--- config.mk ---
export PLATFORM = asap7
export DESIGN_NAME = keccak_sched
export DESIGN_NICKNAME = d
export VERILOG_FILES = /design/src/rtl/sha_pkg.sv /design/src/rtl/rr_pick.sv /design/src/rtl/keccak_sched.sv
export SDC_FILE = /design/constraint.sdc
export NUM_CORES = 1
export LEC_CHECK = 0
export ABC_AREA = 0
export BUFFER_PORTS_ARGS = -buffer_cell BUFx3_ASAP7_75t_R
export CAP_MARGIN = 15
export CORE_MARGIN = 3
export CORE_UTILIZATION = 46
export CORNER = TC
export CTS_CLUSTER_SIZE = 10
export DETAILED_ROUTE_END_ITERATION = 6
export GPL_TIMING_DRIVEN = 0
export PLACE_DENSITY = 0.66
export SLEW_MARGIN = 20
export SYNTH_ARGS = -nofsm -noshare
export SYNTH_HDL_FRONTEND = slang
export SYNTH_HIERARCHICAL = 1
export SYNTH_MINIMUM_KEEP_SIZE = 0
export SYNTH_SLANG_ARGS = --single-unit
--- constraint.sdc ---
# times in ps, capacitances in fF
create_clock -name ACLK -period 630 [get_ports ACLK]
set_input_delay 94.5 -clock ACLK [delete_from_list [all_inputs] [get_ports ACLK]]
set_output_delay 94.5 -clock ACLK [all_outputs]
set_load 2 [all_outputs]
--- src/rtl/sha_pkg.sv ---
// Shared definitions for the keccak_xor core scheduler.
package sha_pkg;

  // Scheduler FSM states
  typedef enum logic [2:0] {
    S_IDLE,
    S_ISSUE,
    S_WAIT,
    S_NEXT,
    S_RESULT
  } sched_state_t;

  // Default core-completion timeout in cycles
  localparam int unsigned TIMEOUT_DEF = 255;

endpackage

--- src/rtl/rr_pick.sv ---
// Round-robin selector: first set request bit at or after ptr, wrapping.
module rr_pick #(
  parameter int unsigned N_REQ = 2,
  localparam int unsigned IW = $clog2(N_REQ)
) (
  input  logic [N_REQ-1:0] req,
  input  logic [IW-1:0]    ptr,
  output logic             hit,
  output logic [IW-1:0]    idx
);

  // Scan from ptr upward, wrapping at N_REQ; the first hit wins
  always_comb begin
    int unsigned j;
    logic [IW-1:0] jx;
    hit = 1'b0;
    idx = '0;
    j   = 0;
    jx  = '0;
    for (int unsigned i = 0; i < N_REQ; i++) begin
      j = ptr + i;
      if (j >= N_REQ) j = j - N_REQ;
      jx = IW'(j);
      if (!hit && req[jx]) begin
        hit = 1'b1;
        idx = jx;
      end
    end
  end

endmodule

--- src/rtl/keccak_sched.sv ---
// Arbitrates N_REQ message requesters onto one keccak_xor permutation core,
// locking the core to one owner for a whole multi-block message.
module keccak_sched
  import sha_pkg::*;
#(
  parameter int unsigned N_REQ   = 2,
  parameter int unsigned TIMEOUT = TIMEOUT_DEF,
  localparam int unsigned IW = $clog2(N_REQ)
) (
  input  logic             ACLK,
  input  logic             ARESETn,
  input  logic [N_REQ-1:0] req_valid,
  input  logic [N_REQ-1:0] req_last,
  output logic [N_REQ-1:0] blk_ack,
  output logic [N_REQ-1:0] grant,
  output logic             core_valid,
  output logic             core_last,
  input  logic             core_ready,
  output logic             res_valid,
  input  logic             res_ready,
  output logic [IW-1:0]    res_id,
  output logic             busy,
  output logic             timeout_err
);

  localparam logic [N_REQ-1:0] ONE      = N_REQ'(1);
  localparam logic [15:0]      TMO_LAST = 16'(TIMEOUT - 1);

  sched_state_t  state;
  logic [IW-1:0] rr_ptr;
  logic [IW-1:0] owner;
  logic          last_q;
  logic [15:0]   cnt;

  logic          pick_hit;
  logic [IW-1:0] pick_idx;
  logic [IW-1:0] ptr_after;

  rr_pick #(.N_REQ(N_REQ)) u_pick (
    .req (req_valid),
    .ptr (rr_ptr),
    .hit (pick_hit),
    .idx (pick_idx)
  );

  assign ptr_after = (owner == IW'(N_REQ - 1)) ? '0 : owner + 1'b1;

  // Scheduler FSM; all outputs registered. Strobes for ISSUE are loaded on
  // the edge entering ISSUE so they are visible for exactly that cycle.
  always_ff @(posedge ACLK or negedge ARESETn) begin
    if (!ARESETn) begin
      state       <= S_IDLE;
      rr_ptr      <= '0;
      owner       <= '0;
      last_q      <= 1'b0;
      cnt         <= '0;
      grant       <= '0;
      blk_ack     <= '0;
      core_valid  <= 1'b0;
      core_last   <= 1'b0;
      res_valid   <= 1'b0;
      res_id      <= '0;
      busy        <= 1'b0;
      timeout_err <= 1'b0;
    end else begin
      blk_ack    <= '0;
      core_valid <= 1'b0;
      core_last  <= 1'b0;
      case (state)
        S_IDLE: begin
          if (pick_hit) begin
            owner      <= pick_idx;
            grant      <= ONE << pick_idx;
            blk_ack    <= ONE << pick_idx;
            core_valid <= 1'b1;
            core_last  <= req_last[pick_idx];
            last_q     <= req_last[pick_idx];
            busy       <= 1'b1;
            state      <= S_ISSUE;
          end
        end
        S_ISSUE: begin
          cnt   <= '0;
          state <= S_WAIT;
        end
        S_WAIT: begin
          if (core_ready) begin
            if (last_q) begin
              res_valid <= 1'b1;
              res_id    <= owner;
              state     <= S_RESULT;
            end else begin
              state <= S_NEXT;
            end
          end else if (cnt == TMO_LAST) begin
            timeout_err <= 1'b1;
            grant       <= '0;
            busy        <= 1'b0;
            rr_ptr      <= ptr_after;
            state       <= S_IDLE;
          end else begin
            cnt <= cnt + 16'd1;
          end
        end
        S_NEXT: begin
          if (req_valid[owner]) begin
            blk_ack    <= ONE << owner;
            core_valid <= 1'b1;
            core_last  <= req_last[owner];
            last_q     <= req_last[owner];
            state      <= S_ISSUE;
          end
        end
        S_RESULT: begin
          if (res_ready) begin
            res_valid <= 1'b0;
            grant     <= '0;
            busy      <= 1'b0;
            rr_ptr    <= ptr_after;
            state     <= S_IDLE;
          end
        end
        default: state <= S_IDLE;
      endcase
    end
  end

endmodule

* Word-level counts from Yosys, hierarchy flattened
Index checks and enable logic that the tools add are counted.
** Operators by class
- Equal/unequal tests :: 14
- Shift operators :: 2
- Multiplexer cells :: 56
- Bitwise gates (word level) :: 1
- Order comparisons :: 6
- Add/sub/neg operators :: 5
- Reduce and logical (&&, ||, !) cells :: 16
** Operator list (count)
- 1-bit two-way mux :: 32
- 16-bit two-way mux :: 2
- 16-bit one-hot mux with 2 select lines :: 1
- 3-bit two-way mux :: 6
- 16-bit by 1-bit adder with 16-bit output (second input constant) :: 1
- 16-bit by 8-bit == test with 1-bit output (second input constant) :: 1
- 2-bit inequality test (second input constant) :: 8
- 3-bit one-hot mux with 5 select lines :: 1
- 2-bit two-way mux :: 6
- 3-bit AND reduction :: 4
- 4-bit AND reduction :: 3
- 1-bit one-hot mux with 2 select lines :: 5
- 1-bit by 2-bit less-than comparator with 1-bit output (second input constant) :: 4
- 3-bit by 2-bit == test with 1-bit output (second input constant) :: 2
- 2-bit one-hot mux with 3 select lines :: 1
- 2-bit nonzero test :: 3
- 5-bit AND reduction :: 1
- 2-bit one-hot mux with 2 select lines :: 1
- 1-bit by 1-bit << shifter with 2-bit output (first input constant) :: 2
- 3-bit by 1-bit == test with 1-bit output (second input constant) :: 1
- 3-bit == test (second input constant) :: 1
- 3-bit logical NOT :: 1
- 3-bit inequality test (second input constant) :: 1
- 1-bit one-hot mux with 3 select lines :: 1
- 10 further kinds :: 11
** Storage, ports and cells
- Register bits after elaboration :: 32
- Logic and storage cells :: 113

* Logic depth before layout (Yosys ltp)
Gate-level depths: netlist (run 1).
- Depth in word-level cells :: 12
- Depth in mapped cells :: 7
- Gate-level depth less buffers :: 6

* By module
Netlist (run 1), hierarchy kept.
** By module, submodules not included
- keccak_sched :: instances 1, cells each 191, area each 25.617 sq um
- rr_pick :: instances 1, cells each 3, area each 0.262 sq um

* Worst setup path before layout (run 1)
No wires, ideal clock.
- Path kind :: register to register
- From :: reg cnt[5]
- To :: reg cnt[1]
- Cell stages (with the launch flop) :: 7
- Path slack :: 339.8 ps
- Required time :: 611.3 ps
- Period minus slack after synthesis :: 290.2 ps
- Buffers on the path :: 1
- Library setup time :: 18.7 ps
- Arrival :: 271.5 ps
- Cell sequence :: DFFASRHQNx1 OR4x1 OR5x1 OAI21x1 BUFx3 AO32x1 AO21x2
** On the way
- Word-level cells in the longest chain between the ends :: 3
** RTL lines
- start, declared :: line keccak_sched.sv:33 : logic [15:0] cnt;
- start signal, assigned :: line keccak_sched.sv:102 : cnt <= cnt + 16'd1;
- 16-bit by 8-bit == test with 1-bit output :: line keccak_sched.sv:95 : end else if (cnt == TMO_LAST) begin
- 2-bit inequality test (no source line)
- 3-bit AND reduction (no source line)
Every way passes these cells.
A chain may end at the register's enable or synchronous reset.

* Final worst setup path (run 1)
Ends and elaborated chain as after synthesis.

==> results.md, run 1 <==
* P per Cell Area at 7650 mW/mm2
* Diodes inserted at 0
* I/O pin cnt at 18
* Hold Crit Class: in -> async
* Layout Skew at 4.48 ps
* Post_cts resized at 0
* Reg2Reg Depth at 6
* Worst-path clk slew at 30 ps
* Area after DPL at 30.2 um2
* Critical R2R Capture: cnt[1]
* Cts bufs inserted at 5
* Router iterations before antenna repair at 2
* Setup_tns at 0 ps
* Hpwl dp at ~370 um
* Max-cap violations at 0
* Die area at around 180 um2
* Filler cells at between 200 and 300
* Sink Count at 32
* Critical path fanouts, max at 10
* Synthesized area per cell at between 0.1 and 0.15 um2
* Status: completed
* Area leader, netlist: DFFASRHQNx1
* Initial Utilization at 0.495
* Core area at ~52 um2
* Grt total ovfl at 0
* Share of layout cells above drive strength 1 at 0.216
* CP startpoint kind: flop
* Required @ worst endpoint at 668 ps
* Final instance area at 31.2 um2
* Combinational Power Share at 0.450
* Post-route non-filler standard cell count at 302
* Final period util at 0.502
* Number of global-route vias before repair at 1,672
* Routed len/inst at 1.66 um
* Clock power frac at 0.196
* H-tree lvl count at 2
* Clock latency on the worst-skew pair at 51 ps
* FP Rows at 26
* RSZ-0062 raised after global routing: false
* Placer congestion estimate at ~0.52
* Via count at ~1,900
* Detailed-route wire length at 501 um
* Worst-Margin Slew at 94.7 ps
* Internal at roughly 0.15 mW
* Netlist cell types at 29
* Clock Root Buffer: BUFx2
* Flop pwr share at 0.354
* Nets at 257
* Crit-path cells: OR4x1 -> OR5x1 -> OAI21x1 -> BUFx3 -> AO32x1 -> AO21x2
* Multi-input gate area at 11.5 um2
* M2 Routed Length at approximately 210 um
* Maximum clock path buffer count at 2
* First-pass GRT wire length at ~800 um
* P&R area growth vs syn at 20.5%
* Buffers on Ports at 17
* Slew Limit Fails at 0
* Sw frac at 0.392
* WL M4 at 41 um
* Setup Viol. Count Final at 0
* Die X at 13.5 um
* Initial DRC Count at 86
* Seq/Total Area, Yosys at 0.469
* Ys Warns at 33
* Post-synthesis sequential element count at 32
* Top post-synthesis cells by area: DFFASRHQNx1, INVx1, AND3x1
* Antenna Nets Post-Route at 0
* Worst r2r src: cnt[5]
* Synth top area share at 0.469
* DR DRC count at 0
* Post-synthesis cell area at between 20 and 30 um2
* Post-CTS Setup Repair Bufs at 0
* Sequential cell area at roughly 12 um2
* Vias per inst at about 6.4
* Fin. Hold Viols at 0
* Crit path arrival time at around 350 ps
* Hold Buf Count CTS at 0
* M3 routed WL at around 230 um
* Peak supply drop at 0.00195 V
* Hold_ws at 48.2 ps
* Crit-path max cell delay at roughly 80 ps
* Placed Instances at 294
* Crit Path Category: reg -> reg
* R2r setup slk at between 300 and 400 ps
* NetSw at around 0.093 mW
* Cell count after synthesis at a little under 200
* Total power at 0.238 mW
* Final Critical Period at roughly 320 ps
* Max-slew headroom at 0.704
* Largest net degree at the start of global routing at 33
* Total GRT Usage at 0.0344
* F_max at 3160 MHz
* Chip height at 13.5 um
* Slowest-stage cell, CP: DFFASRHQNx1
* CTS tree: done
* Static leakage at 22.0 nW
* CP endpoint kind: flop
cell usage after synthesis, drive strengths merged:
library cell / n
AND2: 3
AND3: 16
AND4: 4
AND5: 2
AO21: 16
AO22: 1
AO32: 6
AOI21: 2
AOI22: 1
BUF: 6
DFFASRHQN: 32
INV: 39
NAND2: 11
NOR2: 7
OA21: 7
OA211: 2
OAI21: 6
OAI22: 2
OR2: 4
OR3: 12
OR4: 11
OR5: 3
TIEHI: 1
metal layers:
metal	vias up	GRT usage	share of wire
M2	1083	0.0806	0.42
M3	93	0.0587	0.45
M7	-	0	0
M4	22	0.0155	0.082
M1	747	-	-
M6	0	0	0
M5	0	0.0144	0.050
layout make-up:
cell class,count,share of cell area
tie,32,0.0449
buffer,6,0.0173
timing repair buffer,17,0.0477
sequential,32,0.389
tap,52,0.0486
inverter,39,0.0547
multi-input combinational,116,0.367
clock buffer,8,0.0304
registers in the layout, indices dropped and copies added, names as in the netlist, 2 cells and up:
| name | flops |
|---|---|
| blk_ack | 2 |
| state | 3 |
| cnt | 16 |
| grant | 2 |
cell families after synthesis:
family | after synthesis | synth area share
simple gates | 73 | 0.265
buf+inv | 45 | 0.0868
compound gates | 43 | 0.178
flops | 32 | 0.469
other cells | 1 | 0.00169
power groups by stage:
stage / Combinational [mW] / Clock, mW / Sequential, mW
after floorplan: 0.0844 / 0 / 0.0841
after global placement: 0.107 / 0 / 0.0861
after detailed placement: 0.108 / 0 / 0.0861
after CTS: 0.108 / 0.0477 / 0.0845
after global routing: 0.113 / 0.0497 / 0.0857
final: 0.107 / 0.0468 / 0.0844
how the worst max path moves through the flow:
stage / depth (start not counted) / to / start
2_1_floorplan: 6 / cnt[1] / cnt[5]
3_3_place_gp: 6 / cnt[1] / cnt[5]
3_5_place_dp: 6 / cnt[1] / cnt[5]
4_1_cts: 6 / cnt[8] / cnt[5]
5_1_grt: 6 / cnt[1] / cnt[5]
6_report: 6 / cnt[1] / cnt[5]
cell usage in the layout, fill, tap and decap left out:
| cell | count |
|---|---|
| INVx1 | 39 |
| DFFASRHQNx1 | 32 |
| TIEHIx1 | 32 |
| BUFx3 | 19 |
| AND3x1 | 14 |
| AO21x1 | 12 |
| OR3x1 | 12 |
| NAND2x1 | 11 |
| OR4x1 | 10 |
| BUFx2 | 8 |
| NOR2x1 | 7 |
| OA21x2 | 7 |
| AO32x1 | 6 |
| OAI21x1 | 6 |
| AND4x1 | 4 |
| AO21x2 | 4 |
| AND2x2 | 3 |
| OR5x1 | 3 |
| AND3x2 | 2 |
| OR2x4 | 2 |
| OAI22x1 | 2 |
| AND5x1 | 2 |
| OR2x2 | 2 |
| AOI21x1 | 2 |
| OA211x2 | 2 |
| BUFx10 | 2 |
| AO22x1 | 1 |
| BUFx6f | 1 |
| OR4x2 | 1 |
| AOI22x1 | 1 |
| BUFx8 | 1 |
critical path, delay by kind of cell, from the launching register on:
family / cells / cell delay [ps]
buffers and inverters: 1 / 32
DFF: 1 / 80
AOI/OAI and AO/OA: 3 / 75
and+or+nand+nor: 2 / 114
per-stage QoR:
| step | util | worst slack [ps] |
|---|---|---|
| CTS | 0.596 | 314 |
| finish | 0.596 | 314 |
| global route | 0.596 | 304 |
| detailed placement | 0.578 | 318 |
| floorplan | - | 340 |
| global placement | 0.578 | 319 |
Note: power is estimated with default switching activity, not from simulation.
==> inputs of run 2 (changes only) <==
--- a/config.mk
+++ b/config.mk
@@ -14,7 +14,7 @@
 export CTS_CLUSTER_SIZE = 10
 export DETAILED_ROUTE_END_ITERATION = 6
 export GPL_TIMING_DRIVEN = 0
-export PLACE_DENSITY = 0.66
+export PLACE_DENSITY = 0.69
 export SLEW_MARGIN = 20
 export SYNTH_ARGS = -nofsm -noshare
 export SYNTH_HDL_FRONTEND = slang
==> constraint.sdc (replaced) <==
# times in ps, capacitances in fF
create_clock -name ACLK -period 260 [get_ports ACLK]
set_input_delay 39 -clock ACLK [delete_from_list [all_inputs] [get_ports ACLK]]
set_output_delay 39 -clock ACLK [all_outputs]
set_load 2 [all_outputs]
==> run 2 against run 1 <==
Effect of this change: the run now ends with setup timing unresolved; sequential share of layout area down 2.0 points; sequential power up 130%; global-route usage up 0.25 points; non-clock buffer count up 17; hold slack worse by 42 ps; combinational power rose to 2.9 times the previous value; critical path depth unchanged; total power rose to 2.5 times the previous value; cell count up 5.3%; design area up 5.4%; critical path type unchanged; routed wire length up 7.8%.
==> results.md, run 2 (synthesized netlist as in run 1, its figures left out) <==
* Routed len/inst at 1.70 um (+2.4%)
* Static leakage at 25.3 nW (+15%)
* Grt total ovfl at 0 (unchanged)
* Setup Viol. Count Final at 21 (+21)
* Critical path fanouts, max at 9 (-1)
* Max-cap violations at 0 (unchanged)
* Largest registers: cnt x16, state x3
* Crit-path max cell delay at 76 ps (-4 ps)
* H-tree lvl count at 2 (unchanged)
* Setup_tns at -406 ps (-406 ps)
* Worst-Margin Slew at 97.0 ps (+2.28 ps)
* Failing checks: setup timing
* Hold_ws at 6.27 ps (-41.9 ps)
* HP Start: req_last[0]
* Worst r2r src: cnt[4]
* F_max at 3480 MHz (+10%)
* Max reg flops at 16 (unchanged)
* I/O pin cnt at 18 (unchanged)
* CP endpoint kind: flop
* Die area at 182 um2 (unchanged)
* Vias per inst at 6.37 (-1.0%)
* Required @ worst endpoint at 296 ps (-371 ps)
* Diodes inserted at 0 (unchanged)
* DR DRC count at 0 (unchanged)
* Die X at 13.5 um (unchanged)
* Crit path arrival time at 323 ps (-30 ps)
* Buffers on Ports at 17 (unchanged)
* WL M4 at 53 um (+29%)
* M3 routed WL at 256 um (+14%)
* Most common cell after layout, fill and taps aside: INVx1
* Clock latency on the worst-skew pair at 51 ps (about the same)
* Share of layout cells above drive strength 1 at 0.282 (+0.0660)
* Delay-heaviest family, CP: simple AND/OR/NAND/NOR gates
* RSZ-0062 raised after global routing: true
* Crit Path Category: reg -> reg
* Fin. Hold Viols at 0 (unchanged)
* Largest register by flop count: cnt
* Total GRT Usage at 0.0370 (+0.00254)
* Hold Crit Class: in -> reg
* Nets at 274 (+6.6%)
* Slowest-stage cell, CP: DFFASRHQNx1
* M2 Routed Length at 206 um (-1.9%)
* Hpwl dp at 386 um (+3.0%)
* CTS tree: done
* Number of global-route vias before repair at 1,883 (+13%)
* Final Critical Period at 287 ps (-29.0 ps)
* Final period util at 1.10 (+0.603)
* P per Cell Area at 18,100 mW/mm2 (+140%)
* Clock Root Buffer: BUFx2
* Layout Skew at 5.07 ps (+0.594 ps)
* Critical R2R Capture: cnt[1]
* Most frequent cells in the layout: INVx1, DFFASRHQNx1, TIEHIx1, BUFx3, AND3x1
* First-pass GRT wire length at 882 um (+10%)
* Status: finished with violations
* Antenna Nets Post-Route at 0 (unchanged)
* Router iterations before antenna repair at 3 (+1)
* Initial Utilization at 0.495 (unchanged)
* Placer congestion estimate at 0.516 (-1.3%)
* Initial DRC Count at 53 (-38%)
* Slew Limit Fails at 0 (unchanged)
* Final WS setup at -27.3 ps (-341 ps)
* Cts bufs inserted at 5 (unchanged)
* Via count at 2,027 (+4.2%)
* CP startpoint kind: flop
* R2r setup slk at -27 ps (-341 ps)
* Peak supply drop at 0.00386 V (+97%)
* Maximum clock path buffer count at 2 (unchanged)
* Detailed-route wire length at 540 um (+7.8%)
* Sink Count at 32 (unchanged)
* Largest net degree at the start of global routing at 33 (unchanged)
* Reg2Reg Depth at 6 (unchanged)
* Buffers & Inverters on Critical Path at 1 (unchanged)
* Crit-path cells: OR4x1 -> OR5x1 -> OAI21x1 -> BUFx6f -> AO32x1 -> AO21x2
* Worst-path clk slew at 30 ps (about the same)
* WHS Path Cells at 2
* Core area at 52.3 um2 (unchanged)
* Total power at 0.596 mW (+150%)
* FP Rows at 26 (unchanged)
* Max-slew headroom at 0.697 (-0.00712)
* P&R area growth vs syn at 27.0%
* Chip height at 13.5 um (unchanged)
* Hold Path End: core_last
==> run 2: routing by layer <==
| metal | GRT usage | share of wire |
|---|---|---|
| M2 | 0.0812 | 0.38 |
| M3 | 0.0701 | 0.47 |
| M4 | 0.0168 | 0.098 |
| M5 | 0.0120 | 0.043 |
| M6 | 0 | 0 |
| M7 | 0 | 0 |
==> run 2: worst max-delay path by stage <==
stage,depth (start not counted),from,slack (ps),endpoint
CTS,6,cnt[4],-28,cnt[1]
finish,6,cnt[4],-27,cnt[1]
floorplan,6,cnt[5],-20,cnt[1]
global route,6,cnt[4],-33,cnt[8]
detailed placement,6,cnt[5],-42,cnt[1]
global placement,6,cnt[5],-41,cnt[1]
==> run 2: layout make-up <==
cell class	count	area [um2]
multi-input cells	116	11.8
clock buffers	7	0.642
fillers	282	19.4
inverters	39	1.72
well taps	52	1.52
repair buffers	34	3.06
tie cells	32	1.40
flip-flops and latches	32	12.1
plain buffers	6	0.598
==> run 2: stage by stage <==
stage          setup WS, ps  utilization  cells  cell area (um2)
3_5_place_dp          -42.1        0.580    294             30.4
6_report              -27.3        0.628    318             32.9
4_1_cts               -27.6        0.624    316             32.7
2_1_floorplan         -20.1            -    225             27.4
3_3_place_gp          -41.1        0.580    294             30.4
5_1_grt               -33.3        0.628    318             32.9
==> run 2: power by group <==
group          internal [mW]  total [mW]  switching [mW]  leakage (nW)
sequential             0.167       0.198          0.0309          5.00
clock                 0.0394      0.0863          0.0469         0.716
combinational          0.150       0.312           0.162          19.6
total                  0.356       0.596           0.240          25.3
==> run 2: worst register-to-register path, stage by stage, from the launching register on <==
cell and delay (ps):
DFFASRHQNx1 76, OR4x1 49, OR5x1 50, OAI21x1 25, BUFx6f 26, AO32x1 27, AO21x2 21
==> run 2: timing repair <==
item | in CTS | in global routing
pin swaps | 5 | 3
cloned | 1 | 0
hold buffers | 1 | 1
setup buffers | 13 | 1
endpoints found under the hold margin | 32 | 1
setup endpoints to repair | 23 | 23
gates resized for setup | 7 | 1
==> inputs of run 3 (changes only) <==
--- a/config.mk
+++ b/config.mk
@@ -15,6 +15,8 @@
 export DETAILED_ROUTE_END_ITERATION = 6
 export GPL_TIMING_DRIVEN = 0
 export PLACE_DENSITY = 0.69
+export REMOVE_ABC_BUFFERS = 1
+export SKIP_CTS_REPAIR_TIMING = 1
 export SLEW_MARGIN = 20
 export SYNTH_ARGS = -nofsm -noshare
 export SYNTH_HDL_FRONTEND = slang
==> run 3 against run 2 <==
Effect of this change: the run still ends with setup timing unresolved; clock skew fell by 0.37 ps; design area fell by 0.35%; count of clock-buffer cells in the layout did not move; utilization fell by 0.22 points; hold slack improved by 0.14 ps; register-to-register slack got worse by 4 ps; critical path type unchanged; sequential share of layout area rose by 0.13 points.
==> results.md, run 3 (synthesized netlist as in run 1, its figures left out) <==
* Status: finished with violations
* Failing checks: setup timing
* Required @ worst endpoint at 293 ps (-3 ps)
* WHS Path Cells at 2 (unchanged)
* CP endpoint kind: flop
* Reg2Reg Depth at 6 (unchanged)
* Die area at 182 um2 (unchanged)
* Crit path arrival time at 324 ps (about the same)
* Final period util at 1.12 (+0.0156)
* Slew Limit Fails at 0 (unchanged)
* Clock power frac at 0.153 (+0.008)
* Hold Crit Class: in -> reg
* Detailed-route wire length at 525 um (-2.8%)
* Critical path fanouts, max at 4 (-5)
* FP Rows at 26 (unchanged)
* Combinational Power Share at 0.509 (-0.015)
* Via count at 2,022 (-0.25%)
* Filler cells at 296 (+5.0%)
* H-tree lvl count at 2 (unchanged)
* Placer congestion estimate at 0.521 (+1.0%)
* Worst-Margin Slew at 103 ps (+5.82 ps)
* Layout Skew at 4.70 ps (-0.368 ps)
* Static leakage at 24.8 nW (-1.8%)
* Max reg flops at 16 (unchanged)
* Clock Root Buffer: BUFx2
* Final instance area at 32.8 um2 (-0.35%)
* CP startpoint kind: flop
* Max-slew headroom at 0.679 (-0.0182)
* RSZ-0062 raised after global routing: true
* Chip height at 13.5 um (unchanged)
* Antenna Nets Post-Route at 0 (unchanged)
* Crit Path Category: reg -> reg
* P per Cell Area at 17,900 mW/mm2 (-1.1%)
* Vias per inst at 6.30 (-1.2%)
* Number of global-route vias before repair at 1,655 (-12%)
* Cts bufs inserted at 5 (unchanged)
* Worst-path clk slew at 31 ps (about the same)
* Most frequent cells in the layout: INVx1, BUFx3, DFFASRHQNx1, TIEHIx1, AND3x1
* Setup_tns at -439 ps (-32.4 ps)
* Sink Count at 32 (unchanged)
* Total GRT Usage at 0.0337 (-0.00332)
* Largest registers: cnt x16, state x3
* Routed len/inst at 1.64 um (-3.7%)
* Diodes inserted at 0 (unchanged)
* DR DRC count at 0 (unchanged)
* Critical R2R Capture: cnt[6]
* P&R area growth vs syn at 26.6%
* Sw frac at 0.400 (-0.00285)
* Post-route non-filler standard cell count at 321 (+0.94%)
* Peak supply drop at 0.00399 V (+3.3%)
* Most common cell after layout, fill and taps aside: INVx1
* Final WS setup at -31.3 ps (-4.05 ps)
* Hpwl dp at 365 um (-5.3%)
* R2r setup slk at -31 ps (-4 ps)
* Setup Viol. Count Final at 21 (unchanged)
* Hold_ws at 6.41 ps (+0.140 ps)
* Largest register by flop count: cnt
* Initial DRC Count at 72 (+36%)
* Fin. Hold Viols at 0 (unchanged)
* Core area at 52.3 um2 (unchanged)
* F_max at 3430 MHz (-1.4%)
* Nets at 276 (+0.73%)
* Maximum clock path buffer count at 2 (unchanged)
* NetSw at 0.235 mW (-2.1%)
* Grt total ovfl at 0 (unchanged)
* Share of layout cells above drive strength 1 at 0.283 (+0.000573)
* DP Worst Slack at -64.0 ps (-21.9 ps)
* First-pass GRT wire length at 788 um (-11%)
* Flop pwr share at 0.337 (+0.006)
* Largest net degree at the start of global routing at 33 (unchanged)
* Placed Instances at 288 (-2.0%)
* Hold Path End: core_last
* Clock latency on the worst-skew pair at 51 ps (about the same)
* Die X at 13.5 um (unchanged)
* CTS tree: done
* Final Critical Period at 291 ps (+4.05 ps)
* Max-cap violations at 0 (unchanged)
* HP Start: req_last[0]
* Internal at 0.353 mW (-0.98%)
* Initial Utilization at 0.495 (unchanged)
* I/O pin cnt at 18 (unchanged)
* Worst r2r src: cnt[7]
* Router iterations before antenna repair at 3 (unchanged)
* Area after DPL at 29.7 um2 (-2.2%)
* Buffers on Ports at 17 (unchanged)
-- run 3: worst max path at each step --
| stage | from | to | cells after the start |
|---|---|---|---|
| floorplan | cnt[5] | cnt[3] | 5 |
| global placement | cnt[5] | cnt[3] | 5 |
| detailed placement | cnt[5] | cnt[3] | 5 |
| CTS | cnt[5] | cnt[3] | 5 |
| global route | cnt[6] | cnt[8] | 6 |
| finish | cnt[7] | cnt[6] | 6 |
-- run 3: cell type report --
cell class,count,area [um2],share of cell area
sequential,32,12.1,0.370
multi-input combinational,117,11.7,0.356
timing repair buffer,41,3.60,0.110
inverter,39,1.72,0.0525
tap,52,1.52,0.0463
tie,32,1.40,0.0427
clock buffer,7,0.642,0.0196
clock inverter,1,0.0729,0.00223
-- run 3: power groups by stage --
stage	registers, mW	logic [mW]	clock network [mW]
final	0.198	0.299	0.0902
after global routing	0.201	0.314	0.0975
after CTS	0.207	0.246	0.0921
after detailed placement	0.211	0.246	0
after global placement	0.210	0.243	0
after floorplan	0.205	0.190	0
-- run 3: worst max-delay path: stages (launching register included) --
cell	delay [ps]
DFFASRHQNx1	71
OR4x1	47
OR5x1	53
OAI21x1	29
BUFx3	29
OR3x1	18
AND3x1	24
-- run 3: stage by stage --
step	util	total power, mW
after floorplan	-	0.396
after global placement	0.568	0.454
after detailed placement	0.568	0.456
after CTS	0.581	0.545
after global routing	0.626	0.612
final	0.626	0.588
-- run 3: per-layer routing --
metal  global-route usage  vias to the layer above  wire length, um
M7                      0                        -                0
M6                      0                        0                0
M5                 0.0149                        0               25
M4                 0.0157                       20               50
M3                 0.0595                      109              253
M2                 0.0752                     1106              196
M1                      -                      787                -
